===== src/rtl/aux_capture.sv =====
// aux_capture: decimated capture of the AUX buses into a one-entry (address, value) write slot.
module aux_capture #(
    parameter int unsigned DECIM       = 1,
    parameter int unsigned MAX_SAMPLES = 24'hFFFFFF
) (
    input  logic        CLK,
    input  logic        RES,
    input  logic        Start,
    input  logic        Stop,
    input  logic        TrigOnChange,
    input  logic [7:0]  AUX_A,
    input  logic [14:0] AUX_B,
    input  logic        Ready,
    output logic        WrEn,
    output logic [23:0] Addr,
    output logic [31:0] Val,
    output logic        Busy,
    output logic        Done,
    output logic        Overrun,
    output logic [23:0] Count
);

    localparam int unsigned CW = 16;
    localparam int unsigned AW = 24;
    localparam int unsigned SW = 23;

    typedef enum logic [2:0] {
        S_IDLE  = 3'd0,
        S_ARMED = 3'd1,
        S_RUN   = 3'd2,
        S_DRAIN = 3'd3,
        S_DONE  = 3'd4
    } state_t;

    state_t          state;
    state_t          state_nxt;
    logic [CW-1:0]   decim_cnt;
    logic [AW-1:0]   loaded;
    logic [SW-1:0]   prev;
    logic [SW-1:0]   cur_c;
    logic            xfer_c;
    logic            due_c;
    logic            start_c;

    // Next-state decode and sample-due qualification.
    always_comb begin
        state_nxt = state;
        due_c     = 1'b0;
        start_c   = 1'b0;
        cur_c     = {AUX_B, AUX_A};
        xfer_c    = WrEn && Ready;
        case (state)
            S_IDLE, S_DONE: begin
                if (Start && !Stop) begin
                    start_c   = 1'b1;
                    state_nxt = TrigOnChange ? S_ARMED : S_RUN;
                end
            end
            S_ARMED: begin
                if (Stop) begin
                    state_nxt = S_DONE;
                end else if (cur_c != prev) begin
                    due_c     = 1'b1;
                    state_nxt = S_RUN;
                end
            end
            S_RUN: begin
                if (Stop || (loaded == AW'(MAX_SAMPLES))) begin
                    state_nxt = S_DRAIN;
                end else begin
                    due_c = (decim_cnt == '0);
                end
            end
            S_DRAIN: begin
                if (!WrEn || xfer_c) begin
                    state_nxt = S_DONE;
                end
            end
            default: state_nxt = S_IDLE;
        endcase
    end

    // State, decimation counter, output slot and status registers.
    always_ff @(posedge CLK) begin
        if (RES) begin
            state     <= S_IDLE;
            decim_cnt <= '0;
            loaded    <= '0;
            prev      <= '0;
            WrEn      <= 1'b0;
            Addr      <= '0;
            Val       <= '0;
            Busy      <= 1'b0;
            Done      <= 1'b0;
            Overrun   <= 1'b0;
            Count     <= '0;
        end else begin
            state <= state_nxt;
            Busy  <= (state_nxt == S_ARMED) || (state_nxt == S_RUN) || (state_nxt == S_DRAIN);
            Done  <= (state_nxt == S_DONE);

            if (state == S_ARMED) begin
                prev <= cur_c;
            end

            // The trigger cycle counts as decimation slot 0.
            if (start_c) begin
                decim_cnt <= '0;
            end else if (state == S_ARMED && state_nxt == S_RUN) begin
                decim_cnt <= (DECIM == 1) ? '0 : CW'(1);
            end else if (state == S_RUN && state_nxt == S_RUN) begin
                decim_cnt <= (decim_cnt == CW'(DECIM - 1)) ? '0 : decim_cnt + CW'(1);
            end

            if (xfer_c) begin
                Count <= Count + AW'(1);
            end

            // Slot load / drop / drain; a transfer frees the slot for a same-cycle load.
            if (due_c && (!WrEn || xfer_c)) begin
                WrEn   <= 1'b1;
                Addr   <= loaded;
                Val    <= {9'b0, cur_c};
                loaded <= loaded + AW'(1);
            end else begin
                if (due_c) begin
                    Overrun <= 1'b1;
                end
                if (xfer_c) begin
                    WrEn <= 1'b0;
                end
            end

            if (start_c) begin
                Count   <= '0;
                Addr    <= '0;
                Overrun <= 1'b0;
                loaded  <= '0;
            end
        end
    end

endmodule


===== config.mk =====
export PLATFORM = asap7
export DESIGN_NAME = aux_capture
export DESIGN_NICKNAME = d
export VERILOG_FILES = /design/src/rtl/aux_capture.sv
export SDC_FILE = /design/constraint.sdc
export NUM_CORES = 1
export LEC_CHECK = 0
export ABC_AREA = 1
export BUFFER_PORTS_ARGS = -buffer_cell BUFx2_ASAP7_75t_R
export CORE_MARGIN = 1.5
export CORE_UTILIZATION = 50
export CORNER = TC
export DETAILED_ROUTE_END_ITERATION = 7
export GPL_ROUTABILITY_DRIVEN = 0
export GPL_TIMING_DRIVEN = 0
export PLACE_DENSITY = 0.72
export SETUP_SLACK_MARGIN = 15.0
export SYNTH_ARGS = -nofsm -noshare
export SYNTH_HDL_FRONTEND = slang
export SYNTH_SLANG_ARGS = --single-unit

===== constraint.sdc =====
# times in ps, capacitances in fF
create_clock -name CLK -period 460 [get_ports CLK]
set_input_delay 92 -clock CLK [delete_from_list [all_inputs] [get_ports CLK]]
set_output_delay 92 -clock CLK [all_outputs]
set_load 1 [all_outputs]

==> Word-level counts from Yosys, hierarchy flattened <==
Cells that the tools add are included.
{ "totals": {"latchBits": 0, "ram_bits": 0, "rom_bits": 0, "mem_count": 0, "out_inout_bits": 84, "register_bits": 141} }
{ "classes": {"n_bitwise": 1, "reduce_logical": 18, "muxes": 16, "order_cmp": 0, "shifts": 0, "div_mod_pow": 0, "eq_ne": 10, "n_mul": 0, "add_sub_neg": 3} }
{ "ops": {"columns": ["op", "count"], "rows": [
  ["adder 24 x 1 -> 24 bit (second input constant)", 2],
  ["equality test 24 bit (second input constant)", 1],
  ["!= test 23 bit", 1],
  ["adder 16 x 1 -> 16 bit (second input constant)", 1],
  ["logical NOT 16 bit", 1],
  ["two-way mux 16 bit", 1],
  ["two-way mux 3 bit", 5],
  ["equality test 3 x 2 -> 1 bit (second input constant)", 4],
  ["case mux 3 bit (4 select lines)", 1],
  ["two-way mux 1 bit", 7],
  ["equality test 3 x 1 -> 1 bit (second input constant)", 2],
  ["equality test 3 bit (second input constant)", 2],
  ["logical AND 1 bit", 5],
  ["logical OR 1 bit", 4],
  ["OR reduction 2 bit", 2],
  ["logical NOT 3 bit", 1],
  ["OR reduction 3 bit", 1],
  ["logical NOT 1 bit", 2],
  ["two-way mux 2 bit", 1],
  ["case mux 1 bit (2 select lines)", 1],
  ["AND reduction 2 bit", 1],
  ["nonzero test 2 bit", 1],
  ["inverter 1 bit", 1]
]} }

==> Logic depth before layout (Yosys ltp) <==
Gate-level depths: netlist of the first run.
{ "depth": {"depth_word": 7, "ltp_mapped": 13} }

==> Least setup slack after synthesis of the first run <==
Ideal clock, no wire load.
{ "synth_timing": {"path_kind": "input-to-reg", "startpoint": "input AUX_B[3]", "endpoint": "register Val[15]", "path_stages": 11, "required_time_ps": 438.5, "arrival_time_ps": 309.5, "path_slack_ps": 129.0, "n_path_buf": 2, "path_cell_list": "XNOR2x2 -> NOR2x1 -> NAND2x1 -> NOR2x1 -> NAND3x1 -> NAND2x1 -> AOI21x1 -> BUFx10 -> BUFx12f -> NAND2x2 -> AOI21x1"} }
{ "synth_via": {"elab_chain_cells": 5} }
{ "synth_lines": {"columns": ["element", "line_no", "text"], "rows": [
  ["start, declared", "12", "input logic [14:0] AUX_B,"],
  ["!= test 23 bit", "62", "end else if (cur_c != prev) begin"],
  ["two-way mux 1 bit", "62", null],
  ["two-way mux 1 bit", "60", "if (Stop) begin"],
  ["case mux 1 bit (2 select lines)", "52", "case (state)"],
  ["logical AND 1 bit", "120", "if (due_c && (!WrEn || xfer_c)) begin"],
  ["end signal, assigned", "123", "Val <= {9'b0, cur_c};"],
  ["end, declared", "16", "output logic [31:0] Val,"]
]} }
Every way passes these cells.
A chain may end at the register's enable or synchronous reset.

==> Worst setup path after layout of the first run <==
{ "layout_timing": {"startpoint": "register loaded[0]", "endpoint": "register Val[19]"} }
{ "layout_via": {"elab_chain_cells": 5} }
{ "layout_lines": {"columns": ["element", "line_no", "text"], "rows": [
  ["start, declared", "38", "logic [AW-1:0] loaded;"],
  ["start signal, assigned", "124", "loaded <= loaded + AW'(1);"],
  ["equality test 24 bit", "68", "if (Stop || (loaded == AW'(MAX_SAMPLES))) begin"],
  ["logical OR 1 bit", "68", null],
  ["two-way mux 1 bit", "68", null],
  ["case mux 1 bit (2 select lines)", "52", null],
  ["logical AND 1 bit", "120", null]
]} }
Every way passes these cells.

==> results of run 1 <==
## state kept, by name (all words and copies together), names as in the netlist
signal,cells
Addr,24
Count,24
loaded,24
Val,23
prev,23
decim_cnt,16
state,2
Busy,1
Done,1
Overrun,1
WrEn,1
## per-stage QoR
| step | instance area, um2 | hold slack, ps | util [%] |
|---|---|---|---|
| floorplan | 120 | 55.5 | - |
| global placement | 131 | 57.5 | 56.0 |
| detailed placement | 131 | 57.8 | 56.0 |
| CTS | 137 | 34.0 | 58.5 |
| global route | 137 | 31.1 | 58.5 |
| finish | 137 | 35.7 | 58.5 |
## logic make-up after synthesis
group / count (synthesis) / synth area share (%)
AOI/OAI and AO/OA: 254 / 24.0
xor gates and xnor gates: 55 / 7.37
buffers and inverters: 194 / 9.93
DFF: 140 / 34.1
other: 1 / 0.0365
and+or+nand+nor: 304 / 24.5
## layout make-up
cell class	count	share of cell area [%]
Tap cell	112	2.39
Clock inverter	5	0.331
Sequential cell	140	29.9
Inverter	139	4.46
Tie cell	9	0.288
Buffer	55	4.25
Multi-Input combinational cell	613	49.1
Clock buffer	27	3.89
Timing Repair Buffer	102	5.44
## final timing paths
path,from,end,slack (ps)
setup reg to reg,loaded[0],Val[19],118
setup / recovery,loaded[0],Val[19],118
hold / removal,AUX_A[6],Val[6],36
hold reg to reg,Count[14],Count[14],57
## metal layers
metal	GRT usage, %	part of all wire [%]
M2	19.2	42
M3	16.0	48
M4	2.08	6.2
M5	2.34	3.4
M6	0	0
M7	0	0
## worst register-to-register path, stage by stage, from the launching register on
cell	delay, ps
DFFHQNx1_ASAP7_75t_R	66
NOR2x2_ASAP7_75t_R	25
NAND2x2_ASAP7_75t_R	30
NOR2x2_ASAP7_75t_R	29
NAND2x2_ASAP7_75t_R	22
OAI21x1_ASAP7_75t_R	21
INVx2_ASAP7_75t_R	13
NAND2x1_ASAP7_75t_R	11
AOI21x1_ASAP7_75t_R	17
BUFx10_ASAP7_75t_R	36
BUFx12f_ASAP7_75t_R	29
NAND2x2_ASAP7_75t_R	16
AOI21x1_ASAP7_75t_R	12
## report_power, final
group,leakage (uW),switching (uW),internal [uW]
combinational,0.0912,65.3,43.6
sequential,0.0307,4.89,376
clock,0.00840,149,242
total,0.130,219,661
## layout by cell type (no fill, tap or decap), types with 2 or more instances in the layout
master / n
INVx1_ASAP7_75t_R: 138
AND4x1_ASAP7_75t_R: 12
OR2x2_ASAP7_75t_R: 2
NAND2x2_ASAP7_75t_R: 23
BUFx10_ASAP7_75t_R: 20
INVx3_ASAP7_75t_R: 2
BUFx6f_ASAP7_75t_R: 4
AND2x2_ASAP7_75t_R: 29
OR3x1_ASAP7_75t_R: 4
BUFx2_ASAP7_75t_R: 145
NAND2x1_ASAP7_75t_R: 93
BUFx12f_ASAP7_75t_R: 7
DFFHQNx1_ASAP7_75t_R: 140
AO21x1_ASAP7_75t_R: 14
OA21x2_ASAP7_75t_R: 32
NOR2x2_ASAP7_75t_R: 4
NOR2x1_ASAP7_75t_R: 80
BUFx3_ASAP7_75t_R: 3
INVx5_ASAP7_75t_R: 3
XOR2x2_ASAP7_75t_R: 35
TIELOx1_ASAP7_75t_R: 9
NOR3x1_ASAP7_75t_R: 3
NAND3x1_ASAP7_75t_R: 10
BUFx24_ASAP7_75t_R: 2
OAI21x1_ASAP7_75t_R: 93
AND3x1_ASAP7_75t_R: 40
AND5x1_ASAP7_75t_R: 3
BUFx4f_ASAP7_75t_R: 2
AOI21x1_ASAP7_75t_R: 110
OA211x2_ASAP7_75t_R: 4
XNOR2x2_ASAP7_75t_R: 20
==> metrics.txt, run 1 <==
outcome complete, no violations; clock-pin slew on the worst setup and hold paths 16 ps; synthesis warning total 1; top cell type's share of synthesized area roughly a third; worst setup timing slack at the placement stage 63.3 ps; total count of max-transition violations in the final report 0; number of vias after detailed routing 7923; Port Buffer Count 102; dpl cells 1170; routed via count divided by cell count 6.59; RSZ-0062 raised after global routing false; Pwr Density 6440 nW/um2; remaining global-route overflow 0; Core Area 234 um2; M2 wire length 945 um; CTS tree built; Horiz. Die Dim 18.5 um; post-CTS setup repair buffer count 0; ant diodes 0; violation count after the first detailed-route iteration ~100; area taken by flip-flops and latches 40.8 um2; share of flip-flops with an asynchronous set or reset 0%; pin count of the biggest net entering global routing 17; clock tree skew after final layout 6.21 ps; number of distinct library cells after synthesis 30; data arrival time at the worst-slack endpoint between 400 and 500 ps; number of design rule violations left after detail routing 0; Synth top cells by count DFFHQNx1_ASAP7_75t_R (140), INVx1_ASAP7_75t_R (138), AOI21x1_ASAP7_75t_R (110); root buffer cell BUFx4_ASAP7_75t_R; Max Root-Sink Buffers 2; vias in the first global route 7501; filler instances ~1300; number of CTS-inserted buffers 17; Layout area overhead 14.0%; WP buf/inv 3; achievable frequency 2.92 GHz; final layout net count 1106; main flop type after synthesis DFFHQNx1_ASAP7_75t_R; H-tree depth 4; count of max-cap constraint violations 0; routed wire length per instance 1.86 um; flip-flop and latch count after synthesis 140; latest clock arrival within the worst-skew pair 84 ps; # clock sinks 140; DR WL M3 1.08 mm; die area between 300 and 400 um2; startpoint class of the critical path flip-flop; multi-input combinational cell area around 67 um2; leading cell types by total area after synthesis DFFHQNx1_ASAP7_75t_R (34%), AOI21x1_ASAP7_75t_R (11%), OAI21x1_ASAP7_75t_R (9.1%), NAND2x1_ASAP7_75t_R (6.8%), NOR2x1_ASAP7_75t_R (5.8%); Boundary Pins 113; cell with the most instances on the worst path NAND2x2_ASAP7_75t_R; final hold vios 0; static leakage about 0.13 uW; cells resized by post-CTS repair 0; Slew @ Worst Pin 80.6 ps; Final HPWL DP approximately 1.7 mm; most common cell in the synthesized netlist DFFHQNx1_ASAP7_75t_R; hold buffer count at CTS 0; reg2reg path depth 12; worst max-slew margin expressed relative to the limit 74.8%; critical path depth in cells 12; First-pass DRT Iterations 2; Final min period 342 ps; Cells on Worst Hold Path 3; biggest cell delay along the critical path 66 ps; crit path capture type flip-flop; Finish-stage setup viols 0; Non-Filler Instances between 1000 and 1500; first-pass GRT wire length 3.66 mm; post-synthesis cell area about 120 um2; Routed M4 length 138 um; post-detailed-route count of antenna-violating nets 0; sequential element share of the synthesized area 34.1%; count of mapped cells out of synthesis roughly 950; global-route usage over all layers 8.13%; post-synthesis area per instance 0.126 um2; Initial Utilization about half; required time at the worst-slack endpoint 527 ps; Largest delay share family, worst path simple AND/OR/NAND/NOR gates; kind of path behind the tightest hold check in2reg; cell type contributing the most total cell area after synthesis DFFHQNx1_ASAP7_75t_R; type of the worst setup path reg2reg; final worst setup slack between 100 and 150 ps; share of layout cells above drive strength 1 31.1%; overall routed net length 2.24 mm; height of the chip 18.5 um; aggregate negative setup slack 0 ps; row count 56; Max Fanout on Critical Path 10; maximum ir drop on the vdd rail between 0.002 and 0.003 V; cells along the critical path NOR2x2 -> NAND2x2 -> NOR2x2 -> NAND2x2 -> OAI21x1 -> INVx2 -> NAND2x1 -> AOI21x1 -> BUFx10 -> BUFx12f -> NAND2x2 -> AOI21x1; power after layout 880 uW; Tcrit/Tclk final 74.4%; highest-delay cell along the critical path DFFHQNx1_ASAP7_75t_R
No activity file was read; power rests on OpenSTA's default activity.
==> run 2, diff against run 1 <==
clock period = 360 ps   (was 460 ps; I/O delays follow)
==> run 2 against run 1 <==
Compared with the run above:
- sequential share of layout area decreased by 0.057 points
- sequential power rose by 28%
- cell area grew 0.19%
- clock power up 28%
- critical endpoint is now loaded[7]
- largest cell class unchanged
- highest routed layer unchanged
==> metrics.txt, run 2 (synthesized netlist as in run 1, its figures left out) <==
Comb pwr share 12.4% (about the same); global-route usage over all layers 8.13% (unchanged); First-pass DRT Iterations 3 (+1); Cell Int Power 845 uW (+28%); net load switching power 281 uW (+28%); maximum ir drop on the vdd rail 0.00325 V (+28%); height of the chip 18.5 um (unchanged); post-CTS setup repair buffer count 0 (unchanged); type of the worst setup path reg2reg; Boundary Pins 113 (unchanged); top library cells by usage in the layout, fill and taps aside BUFx2_ASAP7_75t_R (145), DFFHQNx1_ASAP7_75t_R (140), INVx1_ASAP7_75t_R (138); final hold vios 0 (unchanged); Non-Filler Instances 1205 (+0.25%); H-tree depth 4 (unchanged); Port Buffer Count 102 (unchanged); worst max-slew margin expressed relative to the limit 75.0% (+0.20 points); # clock sinks 140 (unchanged); power after layout 1130 uW (+28%); pin count of the biggest net entering global routing 17 (unchanged); reg2reg path depth 12 (unchanged); Final HPWL DP 1.74 mm (unchanged); count of max-cap constraint violations 0 (unchanged); remaining global-route overflow 0 (unchanged); number of design rule violations left after detail routing 0 (unchanged); most common cell after layout, fill and taps aside BUFx2_ASAP7_75t_R; biggest cell delay along the critical path 67 ps (+2 ps); Max Fanout on Critical Path 10 (unchanged); Hold EP Val[6]; clock tree skew after final layout 6.25 ps (+0.0391 ps); dpl cells 1170 (unchanged); number of vias after detailed routing 7918 (-0.063%); Sw Share 24.9% (+0.067 points); data arrival time at the worst-slack endpoint 396 ps (-13 ps); share of layout cells above drive strength 1 31.3% (+0.19 points); RSZ-0062 raised after global routing false; clock power share 44.4% (about the same); final layout net count 1109 (+0.27%); Tcrit/Tclk final 91.3% (+17 points); crit path capture type flip-flop; die area 341 um2 (unchanged); routed via count divided by cell count 6.57 (-0.31%); kind of path behind the tightest hold check in2reg; total count of max-transition violations in the final report 0 (unchanged); Finish-stage setup viols 0 (unchanged); routed wire length per instance 1.86 um (-0.12%); Slew @ Worst Pin 80.0 ps (-0.640 ps); outcome complete, no violations; number of CTS-inserted buffers 17 (unchanged); Critical R2R Launch loaded[3]; Pwr Density 8230 nW/um2 (+28%); root buffer cell BUFx4_ASAP7_75t_R; first-pass GRT wire length 3.66 mm (unchanged); highest-delay cell along the critical path DFFHQNx1_ASAP7_75t_R; overall routed net length 2.24 mm (+0.13%); clock-pin slew on the worst setup and hold paths 16 ps (about the same); slack of the worst reg-to-reg path 31 ps (-86 ps); share of total power in sequential cells 43.2% (about the same); Core Area 234 um2 (unchanged); cell with the most instances on the worst path NAND2x2_ASAP7_75t_R; latest clock arrival within the worst-skew pair 84 ps (about the same); ant diodes 0 (unchanged); Final min period 329 ps (-13.5 ps); static leakage 0.131 uW (+0.47%); Max Root-Sink Buffers 2 (unchanged); post-detailed-route count of antenna-violating nets 0 (unchanged); Initial Utilization 51.3% (unchanged); vias in the first global route 7501 (unchanged); required time at the worst-slack endpoint 427 ps (-100 ps); row count 56 (unchanged); Cells on Worst Hold Path 3 (unchanged); CTS tree built; Layout area overhead 14.3%; registers with the highest flip-flop counts Addr: 24 flops, Count: 24 flops, loaded: 24 flops; cells along the critical path NOR2x1 -> NAND2x2 -> NOR2x2 -> NAND2x2 -> OAI21x1 -> INVx2 -> NAND2x1 -> AOI21x1 -> BUFx10 -> BUFx12f -> NAND2x2 -> AOI21x1; violation count after the first detailed-route iteration 100 (-3.8%); startpoint class of the critical path flip-flop; Hold Crit Start AUX_A[6]; worst flop-to-flop path endpoint loaded[7]; cells resized by post-CTS repair 0 (unchanged); Horiz. Die Dim 18.5 um (unchanged); hold buffer count at CTS 0 (unchanged); achievable frequency 3.04 GHz (+4.1%)
## run 2: metal layers
metal,vias up,wire [um],global-route usage [%]
M2,4278,946,19.2
M1,3267,-,-
M4,77,137,2.08
M6,0,0,0
M5,0,78,2.34
M3,296,1080,16.0
M7,-,0,0
## run 2: area by class of cell
type	count	area (um2)
fill	1275	96.7
multi-input combinational	613	67.0
sequential	140	40.8
timing repair buffer	105	7.70
inverter	139	6.09
buffer	55	5.80
clock buffer	27	5.31
tap	112	3.27
clock inverter	5	0.452
tie	9	0.394
## run 2: power groups by stage
| stage | clock [uW] | combinational (uW) | sequential, uW |
|---|---|---|---|
| after global routing | 518 | 147 | 486 |
| after CTS | 503 | 141 | 487 |
| after detailed placement | 0 | 141 | 501 |
| after global placement | 0 | 140 | 501 |
| after floorplan | 0 | 111 | 501 |
| final | 500 | 140 | 486 |
## run 2: how the worst max path moves through the flow
stage | from | to
floorplan | loaded[0] | Val[15]
global placement | Start | decim_cnt[13]
detailed placement | Start | decim_cnt[13]
CTS | loaded[0] | Val[19]
global route | state[0] | decim_cnt[14]
finish | loaded[3] | loaded[7]
## run 2: stage by stage
| stage | setup TNS [ps] | util, % | cell area (um2) | hold slack (ps) | worst slack [ps] |
|---|---|---|---|---|---|
| after floorplan | 0 | - | 120 | 55.5 | 46.7 |
| after global placement | -205 | 56.0 | 131 | 57.5 | -21.3 |
| after detailed placement | -161 | 56.0 | 131 | 57.8 | -16.7 |
| after CTS | 0 | 58.5 | 137 | 14.0 | 18.9 |
| after global routing | 0 | 58.6 | 137 | 11.1 | 16.9 |
| final | 0 | 58.6 | 137 | 15.5 | 31.4 |
## run 2: critical path, delay by kind of cell (launching register included)
kind,cells,cell delay [ps]
simple gates,6,110
buf+inv,3,76
flops,1,67
compound gates,3,49
==> run 3, diff against run 2 <==
BUFFER_PORTS_ARGS = -buffer_cell BUFx4_ASAP7_75t_R   (was -buffer_cell BUFx2_ASAP7_75t_R)
CORE_MARGIN = 1   (was 1.5)
==> run 3 against run 2 <==
Compared with the run above:
- via count down 2.0%
- global-route usage up 0.79 points
- cell area up 3.5%
- critical endpoint is now Val[19]
- largest power group unchanged
==> metrics.txt, run 3 (synthesized netlist as in run 1, its figures left out) <==
Layout area overhead 18.2%; clock tree skew after final layout 5.98 ps (-0.272 ps); Final HPWL DP 1.66 mm (-4.4%); count of max-cap constraint violations 0 (unchanged); Sw Share 25.8% (+0.90 points); final hold vios 0 (unchanged); top library cells by usage in the layout, fill and taps aside DFFHQNx1_ASAP7_75t_R (140), INVx1_ASAP7_75t_R (138), AOI21x1_ASAP7_75t_R (110); die area 305 um2 (-11%); number of CTS-inserted buffers 17 (unchanged); share of total power in sequential cells 41.8% (-1.4 points); number of design rule violations left after detail routing 0 (unchanged); maximum ir drop on the vdd rail 0.00407 V (+25%); clock-pin slew on the worst setup and hold paths 17 ps (about the same); crit path capture type flip-flop; global-route usage over all layers 8.92% (+0.79 points); routed wire length per instance 1.77 um (-4.6%); Final min period 329 ps (+0.662 ps); startpoint class of the critical path flip-flop; kind of path behind the tightest hold check in2reg; total count of max-transition violations in the final report 0 (unchanged); remaining global-route overflow 0 (unchanged); first-pass GRT wire length 3.53 mm (-3.5%); required time at the worst-slack endpoint 427 ps (about the same); Slew @ Worst Pin 81.6 ps (+1.62 ps); Max Root-Sink Buffers 2 (unchanged); power after layout 1160 uW (+3.1%); First-pass DRT Iterations 3 (unchanged); Port Buffer Count 102 (unchanged); worst max-slew margin expressed relative to the limit 74.5% (-0.51 points); row count 57 (+1.8%); data arrival time at the worst-slack endpoint 397 ps (about the same); core utilization of the finished layout 59.6% (+0.98 points); Cell Int Power 861 uW (+1.9%); achievable frequency 3.04 GHz (-0.20%); H-tree depth 4 (unchanged); # clock sinks 140 (unchanged); Initial Utilization 50.4% (-0.90 points); static leakage 0.141 uW (+7.3%); routed via count divided by cell count 6.41 (-2.5%); Pwr Density 8200 nW/um2 (-0.34%); Max Fanout on Critical Path 10 (unchanged); type of the worst setup path reg2reg; Comb pwr share 12.7% (+0.3 points); Worst Hold Margin 20.9 ps (+5.42 ps); CTS tree built; Finish-stage setup viols 0 (unchanged); registers with the highest flip-flop counts Addr: 24 flops, Count: 24 flops, loaded: 24 flops; post-detailed-route count of antenna-violating nets 0 (unchanged); final layout net count 1113 (+0.36%); violation count after the first detailed-route iteration 135 (+35%); net load switching power 300 uW (+6.9%); ant diodes 0 (unchanged); Core Area 238 um2 (+1.8%); Non-Filler Instances 1211 (+0.50%); share of layout cells above drive strength 1 31.5% (+0.25 points); clock power share 45.5% (+1.1 points); height of the chip 17.5 um (-5.4%); overall routed net length 2.15 mm (-4.2%); RSZ-0062 raised after global routing false; dpl cells 1172 (+0.17%); vias in the first global route 7375 (-1.7%); latest clock arrival within the worst-skew pair 85 ps (about the same); number of vias after detailed routing 7761 (-2.0%); most common cell after layout, fill and taps aside DFFHQNx1_ASAP7_75t_R; Horiz. Die Dim 17.5 um (-5.4%); root buffer cell BUFx4_ASAP7_75t_R; pin count of the biggest net entering global routing 17 (unchanged); outcome complete, no violations; Tcrit/Tclk final 91.5% (+0.18 points); Boundary Pins 113 (unchanged); cells resized by post-CTS repair 0 (unchanged)
run 3: changes by cell type in the layout (fill, tap and decap cells not counted), moves of 2 or more:
cell,delta
BUFx2_ASAP7_75t_R,-104
BUFx3_ASAP7_75t_R,+4
CKINVDCx5p33_ASAP7_75t_R,+5
BUFx4f_ASAP7_75t_R,-2
BUFx4_ASAP7_75t_R,+102
run 3: power by group through the flow:
stage,Clock [uW],Combinational (uW),Sequential [uW]
after CTS,532,147,486
after floorplan,0,111,501
final,529,147,486
after global placement,0,146,501
after detailed placement,0,147,501
after global routing,550,154,485
run 3: what timing repair did:
item,in CTS,in global routing
setup buffers,0,7
endpoints found under the setup margin,0,80
hold buffers,0,0
run 3: cell type report:
type	count	area, um2
flip-flops and latches	140	40.8
clock inverters	9	1.98
multi-input cells	613	67.0
clock buffers	23	5.16
fillers	1245	96.1
well taps	114	3.32
plain buffers	55	5.80
tie cells	9	0.394
inverters	139	6.09
repair buffers	109	11.0
run 3: stage by stage:
step | cell area [um2] | TNS, ps | worst slack (ps)
2_1_floorplan | 120 | 0 | 46.7
3_3_place_gp | 134 | -618 | -29.8
3_5_place_dp | 134 | -484 | -27.6
4_1_cts | 141 | 0 | 17.4
5_1_grt | 142 | 0 | 16.4
6_report | 142 | 0 | 30.7
run 3: per-layer routing:
| metal | GRT usage, % | wire length, um | vias up |
|---|---|---|---|
| M3 | 17.0 | 1020 | 297 |
| M5 | 2.43 | 63 | 0 |
| M4 | 2.54 | 140 | 72 |
| M1 | - | - | 3274 |
| M2 | 21.7 | 923 | 4118 |
| M6 | 0 | 0 | 0 |
| M7 | 0 | 0 | - |
run 3: critical path, cell delays in order, from the launching register on:
cell	delay [ps]
DFFHQNx1_ASAP7_75t_R	67
NOR2x2_ASAP7_75t_R	24
NAND2x2_ASAP7_75t_R	21
NOR2x2_ASAP7_75t_R	22
NAND2x2_ASAP7_75t_R	20
OAI21x1_ASAP7_75t_R	19
INVx2_ASAP7_75t_R	12
NAND2x1_ASAP7_75t_R	11
AOI21x1_ASAP7_75t_R	20
BUFx10_ASAP7_75t_R	38
BUFx12f_ASAP7_75t_R	27
NAND2x2_ASAP7_75t_R	11
AOI21x1_ASAP7_75t_R	12
run 3: final timing paths:
kind / startpoint / endpoint / slack [ps] / depth (start not counted)
worst min-delay path: AUX_A[7] / prev[7] / 21 / 2
worst max register to register: loaded[1] / Val[19] / 31 / 12
worst max-delay path: loaded[1] / Val[19] / 31 / 12
worst min register to register: Count[14] / Count[14] / 58 / 1
